--- config.mk ---
export PLATFORM = asap7
export DESIGN_NAME = mmio_gpio_bank
export DESIGN_NICKNAME = d
export VERILOG_FILES = /design/src/rtl/mmio_gpio_bank.sv
export SDC_FILE = /design/constraint.sdc
export NUM_CORES = 1
export LEC_CHECK = 0
export ABC_AREA = 1
export BUFFER_PORTS_ARGS = -buffer_cell BUFx2_ASAP7_75t_R
export CAP_MARGIN = 20
export CORE_ASPECT_RATIO = 1.25
export CORE_MARGIN = 1.2
export CORE_UTILIZATION = 49
export CORNER = TC
export CTS_CLUSTER_DIAMETER = 15
export CTS_CLUSTER_SIZE = 28
export DETAILED_ROUTE_END_ITERATION = 8
export GPL_ROUTABILITY_DRIVEN = 0
export PLACE_DENSITY = 0.81
export SKIP_CTS_REPAIR_TIMING = 1
export SLEW_MARGIN = 25
export SYNTH_ARGS = -nofsm -noshare
export SYNTH_HDL_FRONTEND = slang
export SYNTH_SLANG_ARGS = --single-unit
--- constraint.sdc ---
# times in ps, capacitances in fF
create_clock -name clk -period 227 [get_ports clk]
set_input_delay 34.05 -clock clk [delete_from_list [all_inputs] [get_ports clk]]
set_output_delay 34.05 -clock clk [all_outputs]
set_load 2 [all_outputs]
--- src/rtl/mmio_gpio_bank.sv ---
// ---------------------------------------------------------------------------
// mmio_gpio_bank
//
// Memory-mapped GPIO bank for a simple CPU load/store port. The bank
// provides synchronised input channels with per-channel change detection,
// registered output channels, and a level interrupt.
//
// Register map, as word offsets from BASE_ADDR (block selected when
// addr[31:5] == BASE_ADDR[31:5]):
//   0x00+k  IN_k       RO   synchronised input k, zero-extended
//   0x08+k  OUT_k      RW   output k, OUT_W bits
//   0x10    EDGE_STAT  W1C  bit k set on any change of input k
//   0x11    IRQ_EN     RW   NUM_IN bits
//   0x12    CFG        RO   {NUM_IN, NUM_OUT, IN_W, OUT_W} as bytes
// Other offsets, and absent channels, read as 0 and ignore writes.
//
// Ports:
//   clk       single clock, all state on the rising edge
//   rst       synchronous, active-high reset
//   addr      word address from the MEM stage
//   wr_en     store strobe
//   wr_data   store data
//   rd_en     load strobe
//   rd_data   load data, valid one cycle after rd_en
//   rd_valid  rd_data qualifier
//   gpio_in   asynchronous inputs, channel k = [k*IN_W +: IN_W]
//   gpio_out  registered outputs, channel k = [k*OUT_W +: OUT_W]
//   irq       level interrupt, |(EDGE_STAT & IRQ_EN)
// ---------------------------------------------------------------------------
module mmio_gpio_bank #(
    parameter int          NUM_IN    = 1,
    parameter int          NUM_OUT   = 1,
    parameter int          IN_W      = 8,
    parameter int          OUT_W     = 10,
    parameter logic [31:0] BASE_ADDR = 32'h0000_0100
) (
    input  logic                     clk,
    input  logic                     rst,
    input  logic [31:0]              addr,
    input  logic                     wr_en,
    input  logic [31:0]              wr_data,
    input  logic                     rd_en,
    output logic [31:0]              rd_data,
    output logic                     rd_valid,
    input  logic [NUM_IN*IN_W-1:0]   gpio_in,
    output logic [NUM_OUT*OUT_W-1:0] gpio_out,
    output logic                     irq
);

    localparam logic [4:0]  OFF_EDGE_STAT = 5'h10;
    localparam logic [4:0]  OFF_IRQ_EN    = 5'h11;
    localparam logic [4:0]  OFF_CFG       = 5'h12;
    localparam logic [31:0] CFG_VALUE     = {8'(NUM_IN), 8'(NUM_OUT), 8'(IN_W), 8'(OUT_W)};

    // Input path: two synchroniser stages plus the previous-value stage
    // used for change detection.
    logic [NUM_IN*IN_W-1:0]   r_sync1;
    logic [NUM_IN*IN_W-1:0]   r_sync2;
    logic [NUM_IN*IN_W-1:0]   r_prev;
    logic [1:0]               r_arm;
    logic [NUM_IN-1:0]        r_edge_stat;
    logic [NUM_IN-1:0]        r_irq_en;
    logic [NUM_OUT*OUT_W-1:0] r_out;
    logic [31:0]              r_rd_data;
    logic                     r_rd_valid;

    logic [4:0]        w_off;
    logic              w_sel;
    logic              w_wr;
    logic              w_rd;
    logic [NUM_IN-1:0] w_chan_edge;
    logic [NUM_IN-1:0] w_edge_set;
    logic [NUM_IN-1:0] w_edge_clr;
    logic [NUM_IN-1:0] w_edge_nxt;
    logic [31:0]       w_rd_mux;
    logic              w_unused_wr_data;

    assign w_off = addr[4:0];
    assign w_sel = (addr[31:5] == BASE_ADDR[31:5]);
    assign w_wr  = wr_en & w_sel;
    assign w_rd  = rd_en & w_sel;

    // Only the low register-width bits of a store are ever used.
    assign w_unused_wr_data = ^wr_data;

    // A channel has changed when any of its synchronised bits differs from
    // the value captured one cycle earlier.
    // NOTE: every always_comb output gets a default before any conditional
    // assignment, so no path leaves it unassigned and no latch is inferred.
    always_comb begin
        w_chan_edge = '0;
        for (int k = 0; k < NUM_IN; k++) begin
            w_chan_edge[k] = |(r_sync2[k*IN_W +: IN_W] ^ r_prev[k*IN_W +: IN_W]);
        end
    end

    // The stages come out of reset at 0 while the pins may already sit at
    // a non-zero level; the arm counter masks the resulting false edges
    // until that value has flushed through to r_prev.
    assign w_edge_set = (r_arm == 2'd3) ? w_chan_edge : '0;
    assign w_edge_clr = (w_wr && (w_off == OFF_EDGE_STAT)) ? wr_data[NUM_IN-1:0] : '0;
    // A new edge wins over a same-cycle write-1-to-clear, so no change is lost.
    assign w_edge_nxt = (r_edge_stat & ~w_edge_clr) | w_edge_set;

    // Read mux over the current register values. It is sampled at the same
    // edge that applies any concurrent write, so a same-cycle read returns
    // the pre-write contents.
    always_comb begin
        w_rd_mux = '0;
        if (w_off[4:3] == 2'b00) begin
            for (int k = 0; k < NUM_IN; k++) begin
                if (w_off[2:0] == 3'(k)) begin
                    w_rd_mux[IN_W-1:0] = r_sync2[k*IN_W +: IN_W];
                end
            end
        end else if (w_off[4:3] == 2'b01) begin
            for (int k = 0; k < NUM_OUT; k++) begin
                if (w_off[2:0] == 3'(k)) begin
                    w_rd_mux[OUT_W-1:0] = r_out[k*OUT_W +: OUT_W];
                end
            end
        end else if (w_off == OFF_EDGE_STAT) begin
            w_rd_mux[NUM_IN-1:0] = r_edge_stat;
        end else if (w_off == OFF_IRQ_EN) begin
            w_rd_mux[NUM_IN-1:0] = r_irq_en;
        end else if (w_off == OFF_CFG) begin
            w_rd_mux = CFG_VALUE;
        end
    end

    // NOTE: all sequential state uses non-blocking assignments so each
    // register samples the pre-edge value of every other register.
    // NOTE: the output register array is a handful of flops, not a RAM, so
    // it is reset along with everything else and gpio_out is 0 from reset.
    always_ff @(posedge clk) begin
        if (rst) begin
            r_sync1     <= '0;
            r_sync2     <= '0;
            r_prev      <= '0;
            r_arm       <= 2'd0;
            r_edge_stat <= '0;
            r_irq_en    <= '0;
            r_out       <= '0;
            r_rd_data   <= '0;
            r_rd_valid  <= 1'b0;
        end else begin
            r_sync1     <= gpio_in;
            r_sync2     <= r_sync1;
            r_prev      <= r_sync2;
            if (r_arm != 2'd3) begin
                r_arm <= r_arm + 2'd1;
            end
            r_edge_stat <= w_edge_nxt;

            if (w_wr && (w_off == OFF_IRQ_EN)) begin
                r_irq_en <= wr_data[NUM_IN-1:0];
            end
            for (int k = 0; k < NUM_OUT; k++) begin
                if (w_wr && (w_off == {2'b01, 3'(k)})) begin
                    r_out[k*OUT_W +: OUT_W] <= wr_data[OUT_W-1:0];
                end
            end

            r_rd_valid <= w_rd;
            r_rd_data  <= w_rd ? w_rd_mux : 32'h0;
        end
    end

    assign gpio_out = r_out;
    assign rd_data  = r_rd_data;
    assign rd_valid = r_rd_valid;
    assign irq      = |(r_edge_stat & r_irq_en);

endmodule

## Yosys cells after proc, flatten, opt, wreduce, memory -nomap -nowiden

Cells that the tools add are included.

- $add $sub $neg: 1
- $mul: 0
- Div/mod/pow operators: 0
- Magnitude comparators: 0
- Eq/ne operators: 8
- Shift operators: 0
- Muxes and demuxes: 11
- Bitwise logic cells: 8
- Reductions and logical operators: 9

Operator list:

| operator | count |
|---|---|
| equality test 27 x 4 -> 1 bit, second input constant | 1 |
| two-way mux 25 bit | 1 |
| two-way mux 10 bit | 2 |
| two-way mux 9 bit | 2 |
| two-way mux 8 bit | 2 |
| equality test 5 bit, second input constant | 3 |
| OR reduction 8 bit | 1 |
| XOR 8 bit | 1 |
| OR reduction 6 bit | 1 |
| equality test 5 x 4 -> 1 bit, second input constant | 1 |
| AND 1 bit | 4 |
| two-way mux 1 bit | 4 |
| logical AND 1 bit | 3 |
| zero test 3 bit | 1 |
| OR reduction 3 bit | 1 |
| adder 2 x 1 -> 2 bit, second input constant | 1 |
| equality test 2 x 1 -> 1 bit, second input constant | 1 |
| equality test 2 bit, second input constant | 1 |
| zero test 2 bit | 1 |
| != test 2 bit, second input constant | 1 |
| NOT 1 bit | 2 |
| OR reduction 2 bit | 1 |
| OR 1 bit | 1 |

- Bits in registers: 64
- Latch bits: 0
- Bits in writable memories: 0
- ROM bits: 0
- Input port bits: 76
- Output and inout port bits: 44
- Word-level logic and storage cells: 48
- Memories: 0

## Longest topological paths before layout

Gate-level depths: netlist of the first run.

- Depth in word-level cells: 7
- Mapped depth: 9
- Depth with buffers taken out: 8

## Least setup slack after synthesis of the first run

OpenSTA, ideal clock, no wires.

- Kind: input port to flip-flop
- From: in addr[1]
- To: reg r_out[0], in the netlist gpio_out[0]
- Library setup time: 21.5 ps
- Arrival: 179.7 ps
- Data required time: 205.5 ps
- Setup slack: 25.8 ps
- Stages: 7
- Buffers on the path: 1
- Path through: INVx1 -> NAND2x1 -> OR4x1 -> INVx4 -> BUFx4f -> NAND3x1 -> AOI21x1

- Word-level cells in the longest chain between the ends: 2

Ends and longest elaborated chain:

| element | RTL line | source |
|---|---|---|
| start, declared | 39 | `input logic [31:0] addr,` |
| equality test 5 x 4 -> 1 bit | 159 | `if (w_wr && (w_off == {2'b01, 3'(k)})) begin` |
| logical AND 1 bit | 159 |  |
| end signal, assigned by index | 160 | `r_out[k*OUT_W +: OUT_W] <= wr_data[OUT_W-1:0];` |
| end, declared | 63 | `logic [NUM_OUT*OUT_W-1:0] r_out;` |

No other way between the ends.
A chain may end at the register's enable or synchronous reset.

## Worst setup path after layout of the first run

- From: reg r_out[9], in the netlist gpio_out[9]
- To: out gpio_out[9]

RTL lines:

| element | RTL line | source |
|---|---|---|
| end, declared | 46 | `output logic [NUM_OUT*OUT_W-1:0] gpio_out,` |

No word-level cell between the ends.

==> results of run 1 <==
-- area by class of cell --
| class | instances | area (um^2) |
|---|---|---|
| sequential | 50 | 14.58 |
| fill | 415 | 26.59 |
| clock buffer | 6 | 0.5686 |
| clock inverter | 2 | 0.1895 |
| tap | 70 | 2.041 |
| timing repair buffer | 104 | 7.961 |
| multi-input combinational | 163 | 18.06 |
| tie | 19 | 0.8311 |
| inverter | 36 | 1.633 |
-- per-stage QoR --
stage	worst slack [ps]	setup TNS [ps]	util, %	hold WS (ps)	cells
final	18.60	0	63.30	4.989	450
after global routing	10.47	0	63.30	0.4934	450
after CTS	15.88	0	61.29	-13.68	430
after detailed placement	-0.3410	-0.3410	60.24	49.12	422
after global placement	0.9567	0	60.24	48.91	422
after floorplan	25.84	0	-	41.08	298
-- Yosys cell counts --
library cell	n	area [um^2]
NOR2x2	2	0.2916
OR3x1	5	0.4374
OA21x2	4	0.4082
BUFx2	25	1.823
AOI21x1	14	1.633
NOR2x1	51	4.461
NAND2x2	2	0.2916
NAND2x1	19	1.662
INVx4	1	0.08748
DFFHQNx1	50	14.58
AOI211x1	1	0.1750
TIELOx1	1	0.04374
NOR3x2	1	0.2916
XOR2x2	8	1.283
AND2x2	10	0.8748
NAND3x2	1	0.2916
NOR3x1	2	0.3208
BUFx4f	1	0.1166
OR4x1	6	0.6124
INVx1	34	1.487
BUFx3	3	0.2624
OAI21x1	19	2.216
OR2x2	1	0.08748
BUFx6f	1	0.1458
INVx2	1	0.05832
NAND3x1	17	2.726
-- registers in the layout, summed over array words and instances, names as in the netlist --
| signal | flops |
|---|---|
| r_arm | 2 |
| gpio_out | 10 |
| rd_data | 11 |
| r_sync1 | 8 |
| r_edge_stat | 1 |
| r_irq_en | 1 |
| rd_valid | 1 |
| r_sync2 | 8 |
| r_prev | 8 |
-- cells by family after synthesis --
kind of cell,share of synthesized area [%]
xor gates and xnor gates,3.499
and+or+nand+nor,33.68
other,0.1193
buffers and inverters,10.85
AOI/OAI and AO/OA,12.09
DFF,39.76
-- routing by layer --
metal  GRT usage [%]  wire length (um)  part of all wire (%)  vias to the layer above
M1                 -                 -                     -                     1026
M3             12.54               298                    48                      130
M2             10.70               190                    31                     1147
M6                 0                 0                     0                        0
M7                 0                 0                     0                        -
M5             4.151                52                   8.4                        0
M4             3.763                78                    13                       49
-- worst min-delay path, stage by stage --
cell and delay [ps]:
BUFx2 15, BUFx2 17, AND2x2 19
-- worst paths after layout --
| kind | slack (ps) | to |
|---|---|---|
| worst max-delay path | 19 | gpio_out[9] |
| worst min-delay path | 5 | r_sync1[7] |
| worst max register to register | 57 | r_edge_stat |
| worst min register to register | 46 | rd_data[2] |
-- report_power, final --
part	internal (mW)	leakage [nW]	switching [mW]
combinational	0.0306	25.2	0.0333
sequential	0.263	11.1	0.00411
clock	0.0462	0.878	0.0854
==> impl_metrics.ini, run 1 <==
[route]
wirelength_um = 619
first_pass_iters = 2
drt_iter0_markers = 29
vias = 2352
routed_via_density = 5.227
drc = 0
postRouteAntennaNets = 0
wl_per_cell_um = 1.376

[critical_path]
cp_slowest_cell = DFFHQNx1
crit_cells = 2
crit_path_start_kind = register
endpoint_kind = output pin
crit_arrival_ps = 174
crit_path_max_fanout = 2
reg2regPathDepth = 4
crit_path_start = gpio_out[9]
crit_type = reg2out
cpLargestDelayFamily = flip-flops
path_cells = INVx1 > BUFx2
crit_buf_inv = 2
max_stage_delay_ps = 69
reg2reg_from = r_sync2[5]
cp.required_ps = 193

[sta]
maxSlewHeadroom_pct = 64.63
tightest_slew_ps = 113.2
finClkSkew_ps = 5.308
max_freq_mhz = 4799
fin_crit_ps = 208.4
final_hold_viol_count = 0
setup_viol = 0
finalCritPeriodShare_pct = 91.80
maxSlewViolCount = 0
rsz0062_at_grt = no

[cells_and_area]
fin_nets = 455
drive_above_1_share_pct = 37.63
layout_common_cells = 103 x BUFx2, 51 x NOR2x1, 50 x DFFHQNx1
design_area_um2 = 45.87
n_antenna_cell = 0
syn_to_final_growth_pct = 25.09
final_common_cell = BUFx2

[pwr]
powerDensity_nw_per_um2 = 10100
leakage_nw = 37.16
p_total_mw = 0.4631
peakVddDrop_v = 0.002973

[job]
drv_cap = 0

[floorplan]
coreArea_um2 = 72.46
io_pins = 120
num_rows = 35
die_w_um = 10.14
dieArea_um2 = 122.4
die_h_um = 12.07
start_util_pct = 50.60

[cts]
htreeDepth = 2
ctsRootBufferMaster = BUFx2
cts_buffer_depth = 2
cts_inserted_buffers = 5
clkLatencyLatePin_ps = 57
cts_tree = built
clk_pin_slew_worst_paths_ps = 46
clkSinkCount = 50

[worst_hold_path]
min_from = gpio_in[7]
hold_path.class = in2reg
hold_depth = 3

[logic_synthesis]
syn_area_um2 = 36.67
seq_area_frac_synth_pct = 39.76
syn_inst = 280
synth_warnings = 1
yosys.cell_types.count = 26
ys_ff_latch = 50
syn_area_per_cell_um2 = 0.1310

[global_routing]
overflow = 0
grt_max_degree = 31
grt_util_all_layers_pct = 6.327
grt_pass1_vias = 2465
grt_pass1_wl_um = 1001

[place]
place_hpwl_um = 516.7
portBuffers = 78
postPlaceCellArea_um2 = 43.65

[status]
status = complete, no violations
Note: power is estimated with default switching activity, not from simulation.
==> run 2, diff against run 1 <==
Settings changed: ABC_AREA 1 to 0, ABC_CLOCK_PERIOD_IN_PS set to 227, CORE_UTILIZATION 49 to 47, SKIP_CTS_REPAIR_TIMING 1 to not set.
==> impl_metrics.ini, run 2 <==
[status]
status = complete, no violations

[pwr]
powerDensity_nw_per_um2 = 11540
peakVddDrop_v = 0.002991
leakage_nw = 33.79

[place]
post-place-ws_ps = -17.84
place_hpwl_um = 453.2
portBuffers = 78

[sta]
maxSlewViolCount = 0
fin_tns_setup_ps = 0
rsz0062_at_grt = no
setup_viol = 0
maxSlewHeadroom_pct = 75.31
tightest_slew_ps = 79.00
finClkSkew_ps = 6.557
max_freq_mhz = 5022
finalCritPeriodShare_pct = 87.72
final_hold_viol_count = 0
fin_ws_ps = 27.88
fin_crit_ps = 199.1

[critical_path]
crit_path_start = r_irq_en
reg2regPathDepth = 4
reg2reg_from = r_sync2[4]
r2r_end = r_edge_stat
crit_type = reg2out
max_stage_delay_ps = 70
crit_path_start_kind = register
cp_slowest_cell = DFFHQNx1
cp.required_ps = 193
crit_arrival_ps = 165
r2r_slack_ps = 48
endpoint = irq
path_cells = NOR2x1 > BUFx2
crit_path_max_fanout = 3
endpoint_kind = output pin

[cells_and_area]
largest_reg_flops = 11
layout_common_cells = 102 x BUFx2, 50 x DFFHQNx1, 31 x INVx1
final_common_cell = BUFx2
drive_above_1_share_pct = 48.31
fin_nets = 400
n_antenna_cell = 0
syn_to_final_growth_pct = 30.25
fillers = 318

[floorplan]
start_util_pct = 48.97
num_rows = 32
dieArea_um2 = 108.0
die_w_um = 9.537
die_h_um = 11.32
coreArea_um2 = 61.12
io_pins = 120

[logic_synthesis]
seq_area_frac_synth_pct = 48.71
yosysMostFrequentCell = DFFHQNx1
synth_ff_type = DFFHQNx1
yosys.cell_types.count = 28
synth_area_leaders = DFFHQNx1 49%, NOR2x1 6.7%, OA211x2 6.2%
syn_area_um2 = 29.93
synth_warnings = 1
synth_top_area_cell = DFFHQNx1
syn_inst = 223
ys_ff_latch = 50
async_flop_share_pct = 0
syn_area_per_cell_um2 = 0.1342
netlist.area_leader.share_pct = 48.71
synth_common_cells = 50 x DFFHQNx1, 31 x INVx1, 25 x BUFx2

[route]
postRouteAntennaNets = 0
wl_per_cell_um = 1.383
wl_m2_um = 173
routed_via_density = 5.337
drt_iter0_markers = 19
wl_m4_um = 59
wl_m3_um = 236
vias = 2076
top_layer = M5
drc = 0
first_pass_iters = 3
wirelength_um = 538

[job]
drv_cap = 0

[cts]
ctsRootBufferMaster = BUFx2
post-cts-setup-buffer-count = 0
clkLatencyLatePin_ps = 56
hold_buffers = 9
cts_resized = 0
clk_pin_slew_worst_paths_ps = 42
cts_tree = built
clkSinkCount = 50
cts_buffer_depth = 2
cts_inserted_buffers = 5
htreeDepth = 2

[global_routing]
grt_util_all_layers_pct = 5.975
grt_pass1_wl_um = 833
overflow = 0
grt_pass1_vias = 2146
grt_max_degree = 21

[worst_hold_path]
hold_path.class = in2reg
## run 2: cell types whose count changed after synthesis, moves of 3 or more
cell / before / now
OR3x1: 5 / 1
AO21x1: 0 / 11
OAI21x1: 19 / 1
INVx1: 34 / 31
OA211x2: 0 / 16
NAND3x1: 17 / 1
XOR2x2: 8 / 0
AOI21x1: 14 / 1
AND3x1: 0 / 7
AND4x1: 0 / 4
NOR2x1: 51 / 23
XNOR2x2: 0 / 8
NAND2x1: 19 / 10
## run 2: where the power goes
part / leakage (nW) / switching (mW) / total [mW] / internal, mW
logic: 21.8 / 0.0233 / 0.0529 / 0.0296
registers: 11.1 / 0.00474 / 0.268 / 0.264
clock network: 0.853 / 0.0755 / 0.129 / 0.0532
total: 33.8 / 0.104 / 0.450 / 0.346
## run 2: final cells by class
| cell class | count | area (um^2) | share of cell area [%] |
|---|---|---|---|
| Clock buffer | 8 | 0.7582 | 1.945 |
| Inverter | 31 | 1.356 | 3.478 |
| Multi-Input combinational cell | 113 | 11.78 | 30.22 |
| Sequential cell | 50 | 14.58 | 37.40 |
| Tap cell | 64 | 1.866 | 4.787 |
| Tie cell | 19 | 0.8311 | 2.132 |
| Timing Repair Buffer | 104 | 7.815 | 20.04 |
## run 2: metrics by stage
stage / cell area [um^2] / power, mW / util [%] / std cells / hold WS, ps
finish: 38.99 / 0.4500 / 63.79 / 389 / 6.948
global route: 38.99 / 0.4619 / 63.79 / 389 / 2.626
CTS: 38.33 / 0.4489 / 62.71 / 380 / 1.645
detailed placement: 36.92 / 0.3277 / 60.40 / 363 / 49.06
global placement: 36.92 / 0.3268 / 60.40 / 363 / 48.75
floorplan: 30.72 / 0.3122 / - / 241 / 36.62
## run 2: worst min path at each step
stage | startpoint | to | slack (ps) | cells past startpoint
2_1_floorplan | addr[3] | rd_data[8] | 37 | 1
3_3_place_gp | r_sync1[3] | r_sync2[3] | 49 | 1
3_5_place_dp | r_sync1[5] | r_sync2[5] | 49 | 1
4_1_cts | wr_data[5] | gpio_out[5] | 2 | 2
5_1_grt | gpio_in[6] | r_sync1[6] | 3 | 3
6_report | wr_data[0] | gpio_out[0] | 7 | 2
## run 2: logic make-up after synthesis
family / after synthesis / synth area share, %
simple gates: 69 / 21.92
buf+inv: 59 / 11.79
flops: 50 / 48.71
compound gates: 36 / 13.15
xor+xnor: 8 / 4.286
other cells: 1 / 0.1461
## run 2: layer usage
layer,vias up,GRT usage [%]
M7,-,0
M6,0,0
M5,0,4.484
M4,67,3.571
M3,119,11.61
M2,1005,9.924
M1,885,-
## run 2: worst max-delay path: cells and delay by family, from the launching register on
kind	cells	cell delay, ps
buf+inv	1	24
simple gates	1	17
flops	1	70
==> run 3, diff against run 2 <==
--- a/config.mk
+++ b/config.mk
@@ -11,5 +11,4 @@
 export CAP_MARGIN = 20
 export CORE_ASPECT_RATIO = 1.25
-export CORE_MARGIN = 1.2
 export CORE_UTILIZATION = 47
 export CORNER = TC
==> constraint.sdc (replaced) <==
# times in ps, capacitances in fF
create_clock -name clk -period 227 [get_ports clk]
set_input_delay 11.35 -clock clk [delete_from_list [all_inputs] [get_ports clk]]
set_output_delay 11.35 -clock clk [all_outputs]
set_load 2 [all_outputs]
==> impl_metrics.ini, run 3 (synthesis gave the netlist of run 2 again) <==
[status]
status = complete, no violations

[cts]
ctsRootBufferMaster = BUFx2
cts_tree = built
cts_inserted_buffers = 5
clkLatencyLatePin_ps = 56
clk_pin_slew_worst_paths_ps = 39
post-cts-setup-buffer-count = 0
htreeDepth = 2
clkSinkCount = 50
cts_buffer_depth = 2

[place]
placed_cells = 360
place_hpwl_um = 431.6
portBuffers = 78
post-place-ws_ps = 5.520

[sta]
rsz0062_at_grt = no
finClkSkew_ps = 6.276
fin_ws_ps = 48.81
maxSlewViolCount = 0
tightest_slew_ps = 78.61
holdWs_ps = 1.861
fin_crit_ps = 178.2
final_hold_viol_count = 0
max_freq_mhz = 5612
maxSlewHeadroom_pct = 75.43
fin_tns_setup_ps = 0
finalCritPeriodShare_pct = 78.50
setup_viol = 0

[worst_hold_path]
min_from = rst
whs_endpoint = r_edge_stat
hold_path.class = in2reg
hold_depth = 4

[route]
postRouteAntennaNets = 0
wirelength_um = 546
first_pass_iters = 3
wl_m2_um = 188
vias = 2224
drt_iter0_markers = 32
wl_m4_um = 43
wl_per_cell_um = 1.300
drc = 0
wl_m3_um = 254
routed_via_density = 5.295

[pwr]
leakage_nw = 35.87
peakVddDrop_v = 0.003252
powerDensity_nw_per_um2 = 11150

[floorplan]
die_h_um = 10.92
io_pins = 120
coreArea_um2 = 61.12
die_w_um = 9.137
num_rows = 32
start_util_pct = 48.97
dieArea_um2 = 99.79

[critical_path]
reg2regPathDepth = 4
cp_slowest_cell = DFFHQNx1
crit_arrival_ps = 220
crit_type = reg2reg
max_stage_delay_ps = 72
endpoint_kind = register
cp.required_ps = 269
reg2reg_from = r_sync2[4]
path_cells = XNOR2x2 > AND4x1 > AO21x1 > OAI21x1
r2r_end = r_edge_stat
crit_path_max_fanout = 3
r2r_slack_ps = 49
crit_path_start_kind = register

[cells_and_area]
utilization_pct = 67.32
final_common_cell = BUFx2
fillers = 296
drive_above_1_share_pct = 52.81
fin_nets = 431
layout_common_cells = 136 x BUFx2, 50 x DFFHQNx1, 31 x INVx1
n_antenna_cell = 0
instances_no_fill = 420
largest_reg_flops = 11
syn_to_final_growth_pct = 37.46

[global_routing]
overflow = 0
grt_pass1_wl_um = 921
grt_max_degree = 21
grt_pass1_vias = 2340
grt_util_all_layers_pct = 7.007

[job]
drv_cap = 0
run 3: changes by cell type in the layout (fill, tap and decap cells not counted), sizes merged:
cell	before	now
BUF	112	143
run 3: per-layer routing:
layer | vias to the layer above | global-route usage [%] | share of wire [%]
M2 | 1070 | 13.12 | 34
M7 | - | 0 | 0
M4 | 62 | 2.881 | 7.9
M3 | 145 | 13.93 | 47
M1 | 947 | - | -
M6 | 0 | 0 | 0
M5 | 0 | 4.553 | 11
run 3: critical path, delay by kind of cell (launching register included):
family	cells	cell delay (ps)
AOI/OAI and AO/OA	2	33
xor gates and xnor gates	1	42
DFF	1	72
and+or+nand+nor	1	18
run 3: final cells by class:
cell class	count	area, um^2	share of cell area (%)
Clock buffer	8	0.7582	1.843
Tap cell	64	1.866	4.536
Inverter	31	1.356	3.296
Tie cell	19	0.8311	2.020
Sequential cell	50	14.58	35.44
Timing Repair Buffer	135	9.973	24.24
Multi-Input combinational cell	113	11.78	28.63
run 3: where the power goes:
group	switching, mW	internal (mW)	total (mW)
logic	0.0252	0.0355	0.0607
registers	0.00486	0.264	0.268
clock network	0.0764	0.0532	0.130
run 3: repair_timing:
| action | CTS | global route |
|---|---|---|
| endpoints found under the hold margin | 31 | 1 |
| resized for setup | 0 | 0 |
| hold buffers | 51 | 1 |
run 3: how the worst max path moves through the flow:
stage / start / to / cells after the start
2_1_floorplan: addr[30] / rd_data[2] / 5
3_3_place_gp: addr[12] / r_irq_en / 6
3_5_place_dp: addr[12] / r_irq_en / 6
4_1_cts: r_irq_en / irq / 2
5_1_grt: r_irq_en / irq / 2
6_report: r_sync2[4] / r_edge_stat / 4
run 3: through the flow:
step                power (mW)  instance area (um^2)
floorplan               0.3122                 30.72
global placement        0.3253                 36.60
detailed placement      0.3261                 36.60
CTS                     0.4593                 41.07
global route            0.4713                 41.14
finish                  0.4588                 41.14
